<file path="config.mk">
export PLATFORM = asap7
export DESIGN_NAME = ime_best_sel_flat
export DESIGN_NICKNAME = d
export VERILOG_FILES = /design/src/rtl/ime_best_sel_if.sv /design/src/rtl/ime_best_sel.sv /design/src/flat_wrapper.sv
export SDC_FILE = /design/constraint.sdc
export NUM_CORES = 1
export LEC_CHECK = 0
export BUFFER_PORTS_ARGS = -buffer_cell BUFx2_ASAP7_75t_R
export CAP_MARGIN = 20
export CORE_MARGIN = 1.2
export CORE_UTILIZATION = 45
export CORNER = TC
export CTS_CLUSTER_SIZE = 12
export DETAILED_ROUTE_END_ITERATION = 8
export GPL_TIMING_DRIVEN = 0
export PLACE_DENSITY = 0.79
export SLEW_MARGIN = 30
export SYNTH_ARGS = -nofsm -noshare
export SYNTH_HDL_FRONTEND = slang
export SYNTH_SLANG_ARGS = --single-unit
</file>
<file path="constraint.sdc">
# times in ps, capacitances in fF
create_clock -name clk -period 522 [get_ports clk]
set_clock_uncertainty 20 [all_clocks]
set_input_delay 78.3 -clock clk [delete_from_list [all_inputs] [get_ports clk]]
set_output_delay 78.3 -clock clk [all_outputs]
set_load 1 [all_outputs]
</file>
<file path="src/rtl/ime_best_sel_if.sv">
// Bus between the partition SAD combiner, the best-MV selector and mode decision.
// Candidate SAD/MV inputs on one side, the per-partition winners on the other.
interface ime_best_sel_if #(
  parameter int MV_W  = 7,
  parameter int CNT_W = 10
);
  logic                  start_i;
  logic                  sad_v_i;
  logic                  last_i;
  logic [MV_W-1:0]       mvx_i;
  logic [MV_W-1:0]       mvy_i;
  logic [4*14-1:0]       sad8x8_i;
  logic [2*15-1:0]       sad16x8_i;
  logic [2*15-1:0]       sad8x16_i;
  logic [15:0]           sad16x16_i;
  logic                  busy_o;
  logic                  done_o;
  logic [CNT_W-1:0]      cand_cnt_o;
  logic [4*14-1:0]       best_sad8x8_o;
  logic [2*15-1:0]       best_sad16x8_o;
  logic [2*15-1:0]       best_sad8x16_o;
  logic [15:0]           best_sad16x16_o;
  logic [4*2*MV_W-1:0]   best_mv8x8_o;
  logic [2*2*MV_W-1:0]   best_mv16x8_o;
  logic [2*2*MV_W-1:0]   best_mv8x16_o;
  logic [2*MV_W-1:0]     best_mv16x16_o;

  modport master (
    output start_i, sad_v_i, last_i, mvx_i, mvy_i,
           sad8x8_i, sad16x8_i, sad8x16_i, sad16x16_i,
    input  busy_o, done_o, cand_cnt_o,
           best_sad8x8_o, best_sad16x8_o, best_sad8x16_o, best_sad16x16_o,
           best_mv8x8_o, best_mv16x8_o, best_mv8x16_o, best_mv16x16_o
  );

  modport slave (
    input  start_i, sad_v_i, last_i, mvx_i, mvy_i,
           sad8x8_i, sad16x8_i, sad8x16_i, sad16x16_i,
    output busy_o, done_o, cand_cnt_o,
           best_sad8x8_o, best_sad16x8_o, best_sad8x16_o, best_sad16x16_o,
           best_mv8x8_o, best_mv16x8_o, best_mv8x16_o, best_mv16x16_o
  );
endinterface

</file>
<file path="src/rtl/ime_best_sel.sv">
// Integer-ME best-candidate selector: per-partition running minimum SAD and its MV
// over one macroblock search, presented with a done pulse after the last candidate.

module ime_best_part #(
  parameter int SAD_W = 14,
  parameter int MV_W  = 7
) (
  input  logic              clk,
  input  logic              rstn,
  input  logic              init_i,
  input  logic              upd_i,
  input  logic [SAD_W-1:0]  sad_i,
  input  logic [2*MV_W-1:0] mv_i,
  output logic [SAD_W-1:0]  best_sad_o,
  output logic [2*MV_W-1:0] best_mv_o
);
  logic [SAD_W-1:0]  sad_q, sad_d;
  logic [2*MV_W-1:0] mv_q, mv_d;

  // Strict less-than: on a tie the earlier candidate stays.
  always_comb begin
    sad_d = sad_q;
    mv_d  = mv_q;
    if (init_i) begin
      sad_d = '1;
      mv_d  = '0;
    end else if (upd_i && (sad_i < sad_q)) begin
      sad_d = sad_i;
      mv_d  = mv_i;
    end
  end

  always_ff @(posedge clk or negedge rstn) begin
    if (!rstn) begin
      sad_q <= '1;
      mv_q  <= '0;
    end else begin
      sad_q <= sad_d;
      mv_q  <= mv_d;
    end
  end

  assign best_sad_o = sad_q;
  assign best_mv_o  = mv_q;
endmodule

module ime_best_sel #(
  parameter int MV_W  = 7,
  parameter int CNT_W = 10
) (
  input logic           clk,
  input logic           rstn,
  ime_best_sel_if.slave bus
);
  typedef enum logic [1:0] {IDLE, SEARCH, DONE} state_e;

  state_e            state_q, state_d;
  logic [CNT_W-1:0]  cnt_q, cnt_d;
  logic              accept;
  logic [2*MV_W-1:0] mv_in;

  logic [3:0][13:0]       b_sad8x8;
  logic [1:0][14:0]       b_sad16x8, b_sad8x16;
  logic [15:0]            b_sad16x16;
  logic [3:0][2*MV_W-1:0] b_mv8x8;
  logic [1:0][2*MV_W-1:0] b_mv16x8, b_mv8x16;
  logic [2*MV_W-1:0]      b_mv16x16;

  assign mv_in = {bus.mvy_i, bus.mvx_i};

  always_comb begin
    state_d = state_q;
    cnt_d   = cnt_q;
    accept  = (state_q == SEARCH) && bus.sad_v_i && !bus.start_i;
    case (state_q)
      IDLE:    if (bus.start_i) state_d = SEARCH;
      SEARCH:  if (bus.start_i) state_d = SEARCH;
               else if (bus.sad_v_i && bus.last_i) state_d = DONE;
      DONE:    state_d = bus.start_i ? SEARCH : IDLE;
      default: state_d = IDLE;
    endcase
    if (bus.start_i)               cnt_d = '0;
    else if (accept && cnt_q != '1) cnt_d = cnt_q + 1'b1;
  end

  always_ff @(posedge clk or negedge rstn) begin
    if (!rstn) begin
      state_q <= IDLE;
      cnt_q   <= '0;
    end else begin
      state_q <= state_d;
      cnt_q   <= cnt_d;
    end
  end

  for (genvar g = 0; g < 4; g++) begin : g_8x8
    ime_best_part #(.SAD_W(14), .MV_W(MV_W)) u_part (
      .clk(clk), .rstn(rstn), .init_i(bus.start_i), .upd_i(accept),
      .sad_i(bus.sad8x8_i[g*14 +: 14]), .mv_i(mv_in),
      .best_sad_o(b_sad8x8[g]), .best_mv_o(b_mv8x8[g])
    );
  end

  for (genvar g = 0; g < 2; g++) begin : g_16
    ime_best_part #(.SAD_W(15), .MV_W(MV_W)) u_16x8 (
      .clk(clk), .rstn(rstn), .init_i(bus.start_i), .upd_i(accept),
      .sad_i(bus.sad16x8_i[g*15 +: 15]), .mv_i(mv_in),
      .best_sad_o(b_sad16x8[g]), .best_mv_o(b_mv16x8[g])
    );
    ime_best_part #(.SAD_W(15), .MV_W(MV_W)) u_8x16 (
      .clk(clk), .rstn(rstn), .init_i(bus.start_i), .upd_i(accept),
      .sad_i(bus.sad8x16_i[g*15 +: 15]), .mv_i(mv_in),
      .best_sad_o(b_sad8x16[g]), .best_mv_o(b_mv8x16[g])
    );
  end

  ime_best_part #(.SAD_W(16), .MV_W(MV_W)) u_16x16 (
    .clk(clk), .rstn(rstn), .init_i(bus.start_i), .upd_i(accept),
    .sad_i(bus.sad16x16_i), .mv_i(mv_in),
    .best_sad_o(b_sad16x16), .best_mv_o(b_mv16x16)
  );

  assign bus.busy_o          = (state_q == SEARCH);
  assign bus.done_o          = (state_q == DONE);
  assign bus.cand_cnt_o      = cnt_q;
  assign bus.best_sad8x8_o   = b_sad8x8;
  assign bus.best_sad16x8_o  = b_sad16x8;
  assign bus.best_sad8x16_o  = b_sad8x16;
  assign bus.best_sad16x16_o = b_sad16x16;
  assign bus.best_mv8x8_o    = b_mv8x8;
  assign bus.best_mv16x8_o   = b_mv16x8;
  assign bus.best_mv8x16_o   = b_mv8x16;
  assign bus.best_mv16x16_o  = b_mv16x16;
endmodule

</file>
<file path="src/flat_wrapper.sv">
// flat-port wrapper written by rule: the top's interface ports become plain ports
module ime_best_sel_flat 
#(
  parameter int MV_W  = 7,
  parameter int CNT_W = 10
)
  (clk, rstn, bus_start_i, bus_sad_v_i, bus_last_i, bus_mvx_i, bus_mvy_i, bus_sad8x8_i, bus_sad16x8_i, bus_sad8x16_i, bus_sad16x16_i, bus_busy_o, bus_done_o, bus_cand_cnt_o, bus_best_sad8x8_o, bus_best_sad16x8_o, bus_best_sad8x16_o, bus_best_sad16x16_o, bus_best_mv8x8_o, bus_best_mv16x8_o, bus_best_mv8x16_o, bus_best_mv16x16_o);
  ime_best_sel_if #(.MV_W(MV_W), .CNT_W(CNT_W)) bus_i ();
  input logic clk;
  input logic rstn;
  input wire logic [$bits(bus_i.start_i)-1:0] bus_start_i;
  input wire logic [$bits(bus_i.sad_v_i)-1:0] bus_sad_v_i;
  input wire logic [$bits(bus_i.last_i)-1:0] bus_last_i;
  input wire logic [$bits(bus_i.mvx_i)-1:0] bus_mvx_i;
  input wire logic [$bits(bus_i.mvy_i)-1:0] bus_mvy_i;
  input wire logic [$bits(bus_i.sad8x8_i)-1:0] bus_sad8x8_i;
  input wire logic [$bits(bus_i.sad16x8_i)-1:0] bus_sad16x8_i;
  input wire logic [$bits(bus_i.sad8x16_i)-1:0] bus_sad8x16_i;
  input wire logic [$bits(bus_i.sad16x16_i)-1:0] bus_sad16x16_i;
  output wire logic [$bits(bus_i.busy_o)-1:0] bus_busy_o;
  output wire logic [$bits(bus_i.done_o)-1:0] bus_done_o;
  output wire logic [$bits(bus_i.cand_cnt_o)-1:0] bus_cand_cnt_o;
  output wire logic [$bits(bus_i.best_sad8x8_o)-1:0] bus_best_sad8x8_o;
  output wire logic [$bits(bus_i.best_sad16x8_o)-1:0] bus_best_sad16x8_o;
  output wire logic [$bits(bus_i.best_sad8x16_o)-1:0] bus_best_sad8x16_o;
  output wire logic [$bits(bus_i.best_sad16x16_o)-1:0] bus_best_sad16x16_o;
  output wire logic [$bits(bus_i.best_mv8x8_o)-1:0] bus_best_mv8x8_o;
  output wire logic [$bits(bus_i.best_mv16x8_o)-1:0] bus_best_mv16x8_o;
  output wire logic [$bits(bus_i.best_mv8x16_o)-1:0] bus_best_mv8x16_o;
  output wire logic [$bits(bus_i.best_mv16x16_o)-1:0] bus_best_mv16x16_o;
  assign bus_i.start_i = bus_start_i;
  assign bus_i.sad_v_i = bus_sad_v_i;
  assign bus_i.last_i = bus_last_i;
  assign bus_i.mvx_i = bus_mvx_i;
  assign bus_i.mvy_i = bus_mvy_i;
  assign bus_i.sad8x8_i = bus_sad8x8_i;
  assign bus_i.sad16x8_i = bus_sad16x8_i;
  assign bus_i.sad8x16_i = bus_sad8x16_i;
  assign bus_i.sad16x16_i = bus_sad16x16_i;
  assign bus_busy_o = bus_i.busy_o;
  assign bus_done_o = bus_i.done_o;
  assign bus_cand_cnt_o = bus_i.cand_cnt_o;
  assign bus_best_sad8x8_o = bus_i.best_sad8x8_o;
  assign bus_best_sad16x8_o = bus_i.best_sad16x8_o;
  assign bus_best_sad8x16_o = bus_i.best_sad8x16_o;
  assign bus_best_sad16x16_o = bus_i.best_sad16x16_o;
  assign bus_best_mv8x8_o = bus_i.best_mv8x8_o;
  assign bus_best_mv16x8_o = bus_i.best_mv16x8_o;
  assign bus_best_mv8x16_o = bus_i.best_mv8x16_o;
  assign bus_best_mv16x16_o = bus_i.best_mv16x16_o;
  ime_best_sel #(.MV_W(MV_W), .CNT_W(CNT_W)) u_core (.clk(clk), .rstn(rstn), .bus(bus_i));
endmodule
</file>
==> results.ini, run 1 <==
[logic_synthesis]
ys_types = 37
yosysTopAreaCell = DFFASRHQNx1
synthesis.area_um2 = 227
synth_seq_area_share_pct = 45.1
synthTopCellsByArea = DFFASRHQNx1, INVx1, OA211x2, AO21x1, AND3x1
yosysTopAreaCellShare_pct = 45.1
synthCells = 1669
ys_ff_latch = 270
syn_area_per_cell_um2 = 0.136
yosys_warnings = 1

[floorplan]
start_util_pct = 45.8
core-area_um2 = 496
top_level_ports = 421
die_area_um2 = 618
die_width_um = 24.9
die_h_um = 24.9
num_rows = 82

[drt]
first_iter_violations = 342
avgRoutedWirePerCell_um = 2.51
vias = 19400
via_per_inst = 7.38
wl_m2_um = 2200
drc_errors = 0
dr.pass1.iters = 6
postRouteAntennaNets = 0
highest_layer = M5
wl_m3_um = 3140
wl_m4_um = 966
finalWirelength_um = 6580

[cts]
worstSkewPairLatency_ps = 96
cts_hold_buf = 84
cts-root-buf = BUFx8
cts_tree = done
ctsResizeCount = 0
clock_sinks = 270
cts-htree-levels = 1
clkTransAtPathRegs_ps = 13
cts_inserted_buffers = 26
post-cts-setup-buffers = 0
clockBufferDepth = 3

[placement]
finalWeightedCongestion = 0.567
dpl.hpwl_um = 4820
dp_slack_ps = 121
io_buffers = 407

[timing]
hold_ws_ps = 4.64
final.period_utilization_pct = 73.3
relSlewSlack_pct = 54.2
finalSetupViolCount = 0
worst-slew-pin-transition_ps = 147
finalSetupTns_ps = 0
rsz0062_at_grt = false
slew_viol_final = 0
finalHoldViolations = 0
fin_ws_ps = 139
fmax_mhz = 2610
fin_crit_ps = 383

[critical_path]
crit_buf_inv = 4
worstPathMaxFanout = 10
crit_chain = INVx1 -> OR4x1 -> BUFx3 -> OR3x1 -> AO211x2 -> BUFx6f -> BUFx2 -> AND3x1 -> AOI21x1
cpMaxStageDelayCell = DFFASRHQNx1
cp_top_family = buffers and inverters
worstPathArrival_ps = 431
endpoint_kind = flop
start_kind = flop
worst_ep_required_time_ps = 570
critPathKind = flop to flop
max_stage_delay_ps = 62

[global_route]
grt_pass1_vias = 17300
grt_use_total_pct = 12.3
grt_max_degree = 64
grt_pass1_wl_um = 9740
overflow = 0

[finish]
diodes = 0
multi_input_area_um2 = 101
area_growth_pct = 27.7
ff_latch_area_um2 = 102
drive_gt1_share_pct = 39.2
fin_nets = 2614
fillers = 2482

[power_and_ir_drop]
peakVddDrop_uv = 2460
p_per_area_mw_per_mm2 = 5390
leakagePower_nw = 237

[run]
cap_violations = 0

[worst_hold_path]
hold_class = input port to flop

[run_status]
status = complete, no violations

tightest hold or removal path: stages:
cell and delay (ps):
BUFx2 15, BUFx2 21, INVx1 10, AOI21x1 10
stage by stage:
stage / std cells / util, % / power [mW] / cell area, um^2
finish: 2627 / 58.5 / 1.56 / 290
global route: 2627 / 58.5 / 1.61 / 290
detailed placement: 2513 / 55.5 / 0.987 / 275
global placement: 2509 / 55.1 / 0.980 / 273
CTS: 2625 / 58.4 / 1.56 / 290
floorplan: 1938 / - / 0.837 / 239
final cells by class:
type / instances / share of cell area (%)
clock inverters: 1 / 0.0352
clock buffers: 27 / 2.83
multi-input cells: 949 / 34.7
repair buffers: 497 / 13.1
plain buffers: 109 / 3.15
well taps: 164 / 1.65
inverters: 340 / 5.15
tie cells: 270 / 4.07
flip-flops and latches: 270 / 35.3
layout by cell type, fill, tap and decap left out, types with 5 or more instances in the layout:
master / Yosys / routed
OA211x2: 97 / 97
AOI22x1: 10 / 10
AO211x2: 8 / 8
OR2x2: 17 / 17
MAJx2: 23 / 23
AO21x1: 120 / 120
OAI22x1: 8 / 8
OR3x1: 89 / 89
AND4x1: 19 / 19
AND3x1: 118 / 118
NOR2x1: 13 / 13
DFFASRHQNx1: 270 / 270
AND5x1: 6 / 6
BUFx3: 23 / 23
OAI21x1: 11 / 11
BUFx2: 76 / 566
OA22x2: 12 / 12
XOR2x2: 40 / 40
BUFx16f: 0 / 24
XNOR2x2: 16 / 16
OR4x1: 14 / 14
NAND2x1: 101 / 101
AO22x1: 22 / 22
OA21x2: 76 / 76
AOI21x1: 67 / 67
AO21x2: 14 / 14
TIEHIx1: 1 / 270
BUFx6f: 9 / 10
AO221x1: 6 / 6
OR5x1: 5 / 5
AND2x2: 22 / 22
INVx1: 336 / 336
per-layer routing:
metal	vias to the layer above	global-route usage [%]
M1	6833	-
M2	10500	28.2
M3	1741	24.7
M4	272	4.36
M5	0	3.06
M6	0	0
M7	-	0
path summary, 6_finish.rpt:
| path | to | slack (ps) | startpoint | depth (start not counted) |
|---|---|---|---|---|
| min | u_core.g_8x8[2].u_part.best_sad_o[10]$_DFFE_PN1P_ | 5 | bus_sad8x8_i[38] | 4 |
| min in group asynchronous | u_core.u_16x16.best_sad_o[11]$_DFFE_PN1P_ | 11 | rstn | 4 |
| max in group asynchronous | u_core.g_8x8[3].u_part.best_sad_o[6]$_DFFE_PN1P_ | 259 | rstn | 6 |
| max | u_core.g_8x8[2].u_part.best_sad_o[8]$_DFFE_PN1P_ | 139 | u_core.state_q[1]$_DFFE_PN0P_ | 9 |
| min reg2reg | u_core.bus.cand_cnt_o[2]$_DFFE_PN0P_ | 57 | u_core.bus.cand_cnt_o[2]$_DFFE_PN0P_ | 2 |
| max reg2reg | u_core.g_8x8[2].u_part.best_sad_o[8]$_DFFE_PN1P_ | 139 | u_core.state_q[1]$_DFFE_PN0P_ | 9 |
sequential cells by signal (all words and copies together) (netlist names):
register	cells
u_core.g_8x8.u_part.best_mv_o	56
u_core.g_8x8.u_part.best_sad_o	56
u_core.g_16.u_16x8.best_sad_o	30
u_core.g_16.u_8x16.best_sad_o	30
u_core.g_16.u_16x8.best_mv_o	28
u_core.g_16.u_8x16.best_mv_o	28
u_core.u_16x16.best_sad_o	16
u_core.u_16x16.best_mv_o	14
u_core.bus.cand_cnt_o	10
u_core.state_q	2
cell families after synthesis:
kind of cell	count (synthesis)	synth area share, %
adder cells (fa/ha/maj)	23	1.33
XOR/XNOR	60	4.26
AND/OR/NAND/NOR	408	16.2
buffers and inverters	449	10.6
flip-flops	270	45.1
AO/OA/AOI/OAI	458	22.6
other	1	0.0193
Yosys cell counts:
library cell,n
INVx1,336
AOI21x1,67
OR4x1,14
AND4x1,19
TIEHIx1,1
OAI22x1,8
AO22x2,3
AOI22x1,10
AOI211x1,4
NAND2x1,101
AND3x1,118
BUFx12f,1
OR2x2,17
OA22x2,12
XOR2x2,40
BUFx3,23
AO221x1,6
AND5x1,6
BUFx6f,9
OAI21x1,11
XNOR2x2,16
OR5x1,5
BUFx2,76
OA21x2,76
AO21x1,120
AND2x2,22
NOR2x1,13
OR3x1,89
XNOR2x1,4
OA211x2,97
AO21x2,14
DFFASRHQNx1,270
AO211x2,8
MAJx2,23
AO22x1,22
INVx2,4
NOR3x1,4
report_power, final:
group | leakage, nW | switching [mW] | total [mW] | internal (mW)
Sequential | 47.5 | 0.0458 | 0.584 | 0.539
Clock | 13.1 | 0.235 | 0.568 | 0.333
Combinational | 176 | 0.210 | 0.410 | 0.199
Total | 237 | 0.490 | 1.56 | 1.07
Note: power is estimated with default switching activity, not from simulation.
==> inputs of run 2 (changes only) <==
Clock period 522 ps to 400 ps, I/O delays scaled along.
==> results.ini, run 2 (synthesis gave the netlist of run 1 again) <==
[run_status]
status = complete, no violations  ; unchanged

[power_and_ir_drop]
swShare_pct = 31.4  ; about the same
leakagePower_nw = 247  ; was 237 nW
p_per_area_mw_per_mm2 = 6850  ; was 5390 mW/mm^2
intPower_mw = 1.42  ; was 1.07 mW
pwr-share-comb_pct = 27.2  ; was 26.2%
seq_power_share_pct = 36.9  ; was 37.4%
p_sw_mw = 0.649  ; was 0.490 mW
clkPwrFrac_pct = 35.9  ; was 36.4%
peakVddDrop_uv = 3160  ; was 2460 uV

[finish]
layout_common_cells = BUFx2, INVx1, DFFASRHQNx1, TIEHIx1, AO21x1  ; unchanged
area_growth_pct = 32.9  ; was 27.7%
diodes = 0  ; unchanged
stdcell_area_um2 = 302  ; was 290 um^2
drive_gt1_share_pct = 43.0  ; was 39.2%
finalNonFillerCells = 2791  ; was 2,627
mostFrequentLayoutCell = BUFx2  ; unchanged
fin_nets = 2778  ; was 2,614

[timing]
fin_ws_ps = 20.4  ; was 139 ps
rsz0062_at_grt = false  ; unchanged
worst-slew-pin-transition_ps = 177  ; was 147 ps
relSlewSlack_pct = 44.5  ; was 54.2%
hold_ws_ps = 4.11  ; was 4.64 ps
finalHoldViolations = 0  ; unchanged
final.period_utilization_pct = 94.9  ; was 73.3%
finalSetupViolCount = 0  ; unchanged
fmax_mhz = 2630  ; was 2610 MHz
fin_crit_ps = 380  ; was 383 ps
slew_viol_final = 0  ; unchanged

[cts]
ctsResizeCount = 0  ; unchanged
post-cts-setup-buffers = 0  ; unchanged
cts_hold_buf = 249  ; was 84
cts-htree-levels = 1  ; unchanged
worstSkewPairLatency_ps = 97  ; was 96 ps
cts_inserted_buffers = 26  ; unchanged
clock_sinks = 270  ; unchanged
cts_tree = done  ; unchanged
clkTransAtPathRegs_ps = 14  ; was 13 ps
cts-root-buf = BUFx8  ; unchanged
clockBufferDepth = 3  ; unchanged

[drt]
avgRoutedWirePerCell_um = 2.43  ; was 2.51 um
first_iter_violations = 468  ; was 342
wl_m3_um = 3280  ; was 3140 um
wl_m2_um = 2230  ; was 2200 um
drc_errors = 0  ; unchanged
via_per_inst = 7.23  ; was 7.38
dr.pass1.iters = 4  ; was 6
finalWirelength_um = 6770  ; was 6580 um
wl_m4_um = 981  ; was 966 um
vias = 20200  ; was 19,400
postRouteAntennaNets = 0  ; unchanged

[placement]
dpl.hpwl_um = 4820  ; unchanged
finalWeightedCongestion = 0.567  ; unchanged
dp_slack_ps = 17.1  ; was 121 ps
place_area_um2 = 275  ; unchanged
io_buffers = 407  ; unchanged
placed_cells = 2513  ; unchanged

[global_route]
grt_max_degree = 64  ; unchanged
grt_use_total_pct = 12.7  ; was 12.3%
overflow = 0  ; unchanged
grt_pass1_vias = 18300  ; was 17,300
grt_pass1_wl_um = 10100  ; was 9740 um

[critical_path]
worst_ep_required_time_ps = 450  ; was 570 ps
worstPathMaxFanout = 10  ; unchanged
endpoint_kind = flop  ; unchanged
cp_top_family = buffers and inverters  ; unchanged
crit_chain = INVx1 -> OR4x1 -> BUFx3 -> OR3x1 -> AO211x2 -> BUFx6f -> BUFx2 -> AND3x1 -> AOI21x1  ; unchanged
crit_path_start = u_core.state_q[1]$_DFFE_PN0P_  ; unchanged
r2r-start = u_core.state_q[1]$_DFFE_PN0P_  ; unchanged
max_stage_delay_ps = 62  ; about the same
cpMaxStageDelayCell = DFFASRHQNx1  ; unchanged
start_kind = flop  ; unchanged
crit_buf_inv = 4  ; unchanged
critPathKind = flop to flop  ; unchanged
worstPathArrival_ps = 430  ; was 431 ps

[floorplan]
start_util_pct = 45.8  ; unchanged
top_level_ports = 421  ; unchanged
die_area_um2 = 618  ; unchanged
die_h_um = 24.9  ; unchanged
core-area_um2 = 496  ; unchanged
die_width_um = 24.9  ; unchanged
num_rows = 82  ; unchanged

[worst_hold_path]
hold_start = bus_sad8x8_i[21]  ; was bus_sad8x8_i[38]
hold_class = input port to flop  ; unchanged

[run]
cap_violations = 0  ; unchanged

## run 2: routing by layer
metal  vias up  global-route usage [%]  part of all wire [%]
M7           -                       0                     0
M6           0                       0                     0
M5           0                    3.15                   4.1
M4         267                    4.36                    14
M3        1846                    26.1                    48
M2       10900                    28.7                    33
M1        7162                       -                     -
## run 2: path summary, 6_finish.rpt
path                                                                    end  slack, ps  depth (start not counted)
max                        u_core.g_8x8[2].u_part.best_sad_o[6]$_DFFE_PN1P_         20                          9
min reg2reg                            u_core.bus.cand_cnt_o[2]$_DFFE_PN0P_         56                          2
max reg2reg                u_core.g_8x8[2].u_part.best_sad_o[6]$_DFFE_PN1P_         20                          9
max in group asynchronous  u_core.g_8x8[3].u_part.best_sad_o[6]$_DFFE_PN1P_        179                          6
min in group asynchronous                     u_core.state_q[1]$_DFFE_PN0P_         15                          5
min                        u_core.g_8x8[1].u_part.best_sad_o[7]$_DFFE_PN1P_          4                          5
## run 2: power groups by stage
stage | Clock (mW) | Sequential (mW) | Combinational (mW)
2_1_floorplan | 0 | 0.764 | 0.328
3_3_place_gp | 0 | 0.774 | 0.504
3_5_place_dp | 0 | 0.773 | 0.515
4_1_cts | 0.745 | 0.762 | 0.558
5_1_grt | 0.772 | 0.766 | 0.589
6_report | 0.742 | 0.763 | 0.562
## run 2: cell type report
type                       count  area [um^2]
buffer                       109         9.13
clock buffer                  27         8.22
clock inverter                 1        0.102
fill                        2338          194
inverter                     340         14.9
multi-input combinational    949          101
sequential                   270          102
tap                          164         4.78
tie                          270         11.8
timing repair buffer         661         49.8
## run 2: stage by stage
step	utilization, %	setup TNS, ps	total power [mW]
finish	60.8	0	2.07
global route	60.8	0	2.13
CTS	60.8	0	2.07
detailed placement	55.5	0	1.29
global placement	55.1	-99780	1.28
floorplan	-	0	1.09
## run 2: worst reg2reg max path, stage delays in order, from the launching register on
cell and delay, ps:
DFFASRHQNx1 62, INVx1 20, OR4x1 37, BUFx3 36, OR3x1 48, AO211x2 29, BUFx6f 22, BUFx2 34
AND3x1 29, AOI21x1 15
==> inputs of run 3 (changes only) <==
Settings changed: ABC_AREA set to 1, PLACE_DENSITY 0.79 to 0.77.
==> results.ini, run 3 <==
[finish]
fin_util_pct = 58.5  ; was 60.8%
diodes = 0  ; unchanged
layout_common_cells = BUFx2, INVx1, OAI21x1  ; was BUFx2, INVx1, DFFASRHQNx1, TIEHIx1, AO21x1
drive_gt1_share_pct = 36.5  ; was 43.0%
mostFrequentLayoutCell = BUFx2  ; unchanged
stdcell_area_um2 = 355  ; was 302 um^2
area_growth_pct = 28.8  ; was 32.9%
fin_nets = 3065  ; was 2,778

[global_route]
grt_use_total_pct = 12.1  ; was 12.7%
overflow = 0  ; unchanged
grt_pass1_wl_um = 11400  ; was 10,100 um
grt_max_degree = 61  ; was 64
grt_pass1_vias = 21000  ; was 18,300

[floorplan]
die_h_um = 27.1  ; was 24.9 um
die_area_um2 = 736  ; was 618 um^2
die_width_um = 27.1  ; was 24.9 um
core-area_um2 = 606  ; was 496 um^2
top_level_ports = 421  ; unchanged
num_rows = 91  ; was 82
start_util_pct = 45.4  ; was 45.8%

[logic_synthesis]
yosys_warnings = 1  ; unchanged
synthCells = 1899  ; was 1,669
ys_types = 33  ; was 37
synth_seq_area_share_pct = 37.2  ; was 45.1%
synthesis.area_um2 = 275  ; was 227 um^2
yosysTopAreaCellShare_pct = 37.2  ; was 45.1%
synthTopCellsByArea = DFFASRHQNx1, OAI21x1, NAND3x1, AOI21x1, INVx1  ; was DFFASRHQNx1, INVx1, OA211x2, AO21x1, AND3x1
yosysTopAreaCell = DFFASRHQNx1  ; unchanged
synth_ff_type = DFFASRHQNx1  ; unchanged
synth_most_common_cell = INVx1  ; unchanged
synthTopCellsByCount = INVx1, OAI21x1, DFFASRHQNx1  ; was INVx1, DFFASRHQNx1, AO21x1
syn_area_per_cell_um2 = 0.145  ; was 0.136 um^2
async_reset_ff_share_pct = 100  ; unchanged
ys_ff_latch = 270  ; unchanged

[timing]
fin_ws_ps = 23.6  ; was 20.4 ps
worst-slew-pin-transition_ps = 134  ; was 177 ps
slew_viol_final = 0  ; unchanged
finalSetupViolCount = 0  ; unchanged
finalHoldViolations = 0  ; unchanged
fmax_mhz = 2660  ; was 2630 MHz
relSlewSlack_pct = 58.0  ; was 44.5%
fin_crit_ps = 376  ; was 380 ps
final.period_utilization_pct = 94.1  ; was 94.9%
rsz0062_at_grt = false  ; unchanged

[drt]
wl_m4_um = 907  ; was 981 um
postRouteAntennaNets = 0  ; unchanged
wl_m3_um = 3740  ; was 3280 um
finalWirelength_um = 7460  ; was 6770 um
drc_errors = 0  ; unchanged
first_iter_violations = 321  ; was 468
wl_m2_um = 2470  ; was 2230 um
via_per_inst = 7.05  ; was 7.23
vias = 21800  ; was 20,200
dr.pass1.iters = 4  ; unchanged
avgRoutedWirePerCell_um = 2.41  ; was 2.43 um

[cts]
cts_tree = done  ; unchanged
clkTransAtPathRegs_ps = 12  ; was 14 ps
clock_sinks = 270  ; unchanged
worstSkewPairLatency_ps = 98  ; was 97 ps
clockBufferDepth = 3  ; unchanged
cts_inserted_buffers = 26  ; unchanged
cts-htree-levels = 1  ; unchanged
cts-root-buf = BUFx8  ; unchanged

[worst_hold_path]
hold_start = bus_sad8x8_i[28]  ; was bus_sad8x8_i[21]
hold_class = input port to flop  ; unchanged
hold_end = u_core.g_8x8[2].u_part.best_sad_o[0]$_DFFE_PN1P_  ; was u_core.g_8x8[1].u_part.best_sad_o[7]$_DFFE_PN1P_
min_path_cells = 5  ; unchanged

[critical_path]
r2r-start = u_core.state_q[0]$_DFFE_PN0P_  ; was u_core.state_q[1]$_DFFE_PN0P_
crit_buf_inv = 4  ; unchanged
start_kind = flop  ; unchanged
r2r_setup_slack_ps = 24  ; was 20 ps
worstPathArrival_ps = 426  ; was 430 ps
worst_ep_required_time_ps = 450  ; about the same
critPathKind = flop to flop  ; unchanged
crit_chain = INVx1 -> NAND2x1 -> NOR2x2 -> BUFx6f -> OAI21x1 -> NOR2x1 -> OAI21x1 -> INVx4 -> BUFx4f -> NAND3x1 -> OAI21x1  ; was INVx1 -> OR4x1 -> BUFx3 -> OR3x1 -> AO211x2 -> BUFx6f -> BUFx2 -> AND3x1 -> AOI21x1
endpoint_kind = flop  ; unchanged
r2r-end = u_core.g_8x8[0].u_part.best_mv_o[3]$_DFFE_PN0P_  ; was u_core.g_8x8[2].u_part.best_sad_o[6]$_DFFE_PN1P_
cp_top_family = buffers and inverters  ; unchanged
cpMaxStageDelayCell = DFFASRHQNx1  ; unchanged
ff2ff_path_depth = 11  ; was 9
critPathMostFrequentCell = OAI21x1
max_stage_delay_ps = 59  ; was 62 ps
worstPathMaxFanout = 10  ; unchanged

[run_status]
status = complete, no violations  ; unchanged

[placement]
dp_slack_ps = 14.8  ; was 17.1 ps
finalWeightedCongestion = 0.596  ; was 0.567
place_area_um2 = 325  ; was 275 um^2
dpl.hpwl_um = 5520  ; was 4820 um
io_buffers = 419  ; was 407

[power_and_ir_drop]
intPower_mw = 1.39  ; was 1.42 mW
swShare_pct = 35.6  ; was 31.4%
leakagePower_nw = 280  ; was 247 nW
pwr-share-comb_pct = 31.7  ; was 27.2%
seq_power_share_pct = 33.6  ; was 36.9%
clkPwrFrac_pct = 34.7  ; was 35.9%
p_per_area_mw_per_mm2 = 6080  ; was 6850 mW/mm^2
p_sw_mw = 0.767  ; was 0.649 mW
total_power_mw = 2.16  ; was 2.07 mW
peakVddDrop_uv = 3170  ; was 3160 uV

[run]
cap_violations = 0  ; unchanged

[run 3: changes by cell type after synthesis, moves of 29 or more]
cell | previous run | this run
OAI21x1 | 11 | 320
NAND3x1 | 0 | 142
AND3x1 | 118 | 6
AO21x1 | 120 | 13
OA211x2 | 97 | 0
AOI21x1 | 67 | 158
OR3x1 | 89 | 1
NOR2x1 | 13 | 99
NOR3x1 | 4 | 82
OA21x2 | 76 | 1
AOI211x1 | 4 | 56
AND2x2 | 22 | 51
[run 3: power groups by stage]
stage	clock [mW]	combinational [mW]	sequential, mW
floorplan	0	0.441	0.730
global placement	0	0.619	0.736
detailed placement	0	0.631	0.736
CTS	0.757	0.683	0.724
global route	0.783	0.717	0.728
finish	0.748	0.683	0.724
[run 3: stage by stage]
stage	setup TNS, ps	cells	hold WS [ps]
after detailed placement	0	2773	36.8
after CTS	0	3096	0.142
after global routing	0	3096	0.589
after global placement	-103524	2769	36.2
final	0	3096	5.96
after floorplan	0	2168	13.3
[run 3: metal layers]
metal / vias to the layer above / share of wire (%) / GRT usage (%)
M7: - / 0 / 0
M6: 0 / 0 / 0
M5: 2 / 4.6 / 3.15
M4: 303 / 12 / 3.25
M3: 1572 / 50 / 25.5
M2: 12100 / 33 / 26.7
M1: 7911 / - / -
[run 3: area by class of cell]
cell class,count,area (um^2)
Tie cell,270,11.8
Fill cell,2792,252
Multi-Input combinational cell,1175,147
Buffer,120,10.8
Timing Repair Buffer,718,54.0
Inverter,333,14.9
Clock buffer,27,8.22
Sequential cell,270,102
Tap cell,182,5.31
Clock inverter,1,0.102
[run 3: worst max path at each step]
stage / slack [ps] / depth (start not counted) / to / from
2_1_floorplan: 56 / 10 / u_core.g_16[1].u_16x8.best_mv_o[10]$_DFFE_PN0P_ / u_core.g_16[1].u_16x8.best_sad_o[14]$_DFFE_PN1P_
5_1_grt: 7 / 11 / u_core.g_8x8[0].u_part.best_mv_o[3]$_DFFE_PN0P_ / u_core.state_q[0]$_DFFE_PN0P_
6_report: 24 / 11 / u_core.g_8x8[0].u_part.best_mv_o[3]$_DFFE_PN0P_ / u_core.state_q[0]$_DFFE_PN0P_
3_5_place_dp: 15 / 12 / u_core.g_8x8[1].u_part.best_mv_o[10]$_DFFE_PN0P_ / bus_start_i
3_3_place_gp: -538 / 1 / u_core.g_8x8[0].u_part.best_sad_o[7]$_DFFE_PN1P_ / rstn
4_1_cts: 25 / 11 / u_core.g_8x8[0].u_part.best_mv_o[10]$_DFFE_PN0P_ / u_core.state_q[0]$_DFFE_PN0P_
[run 3: cell families (layout without fill, tap and decap cells)]
group / after synthesis / count (layout) / synth area share [%]
buffers and inverters: 453 / 1199 / 9.34
other: 1 / 270 / 0.0159
AND/OR/NAND/NOR: 491 / 491 / 21.7
AO/OA/AOI/OAI: 572 / 572 / 25.5
flip-flops: 270 / 270 / 37.2
adder cells (fa/ha/maj): 27 / 27 / 1.29
XOR/XNOR: 85 / 85 / 4.95
[run 3: repair_timing]
| action | 4_1_cts | 5_1_grt |
|---|---|---|
| hold buffers | 295 | 0 |
| setup buffers | 0 | 0 |
| hold endpoints to repair | 188 | 0 |
[run 3: worst register-to-register path, stage delays in order, from the launching register on]
cell and delay, ps:
DFFASRHQNx1 59, INVx1 21, NAND2x1 19, NOR2x2 18, BUFx6f 30, OAI21x1 28
NOR2x1 16, OAI21x1 34, INVx4 36, BUFx4f 38, NAND3x1 20, OAI21x1 11
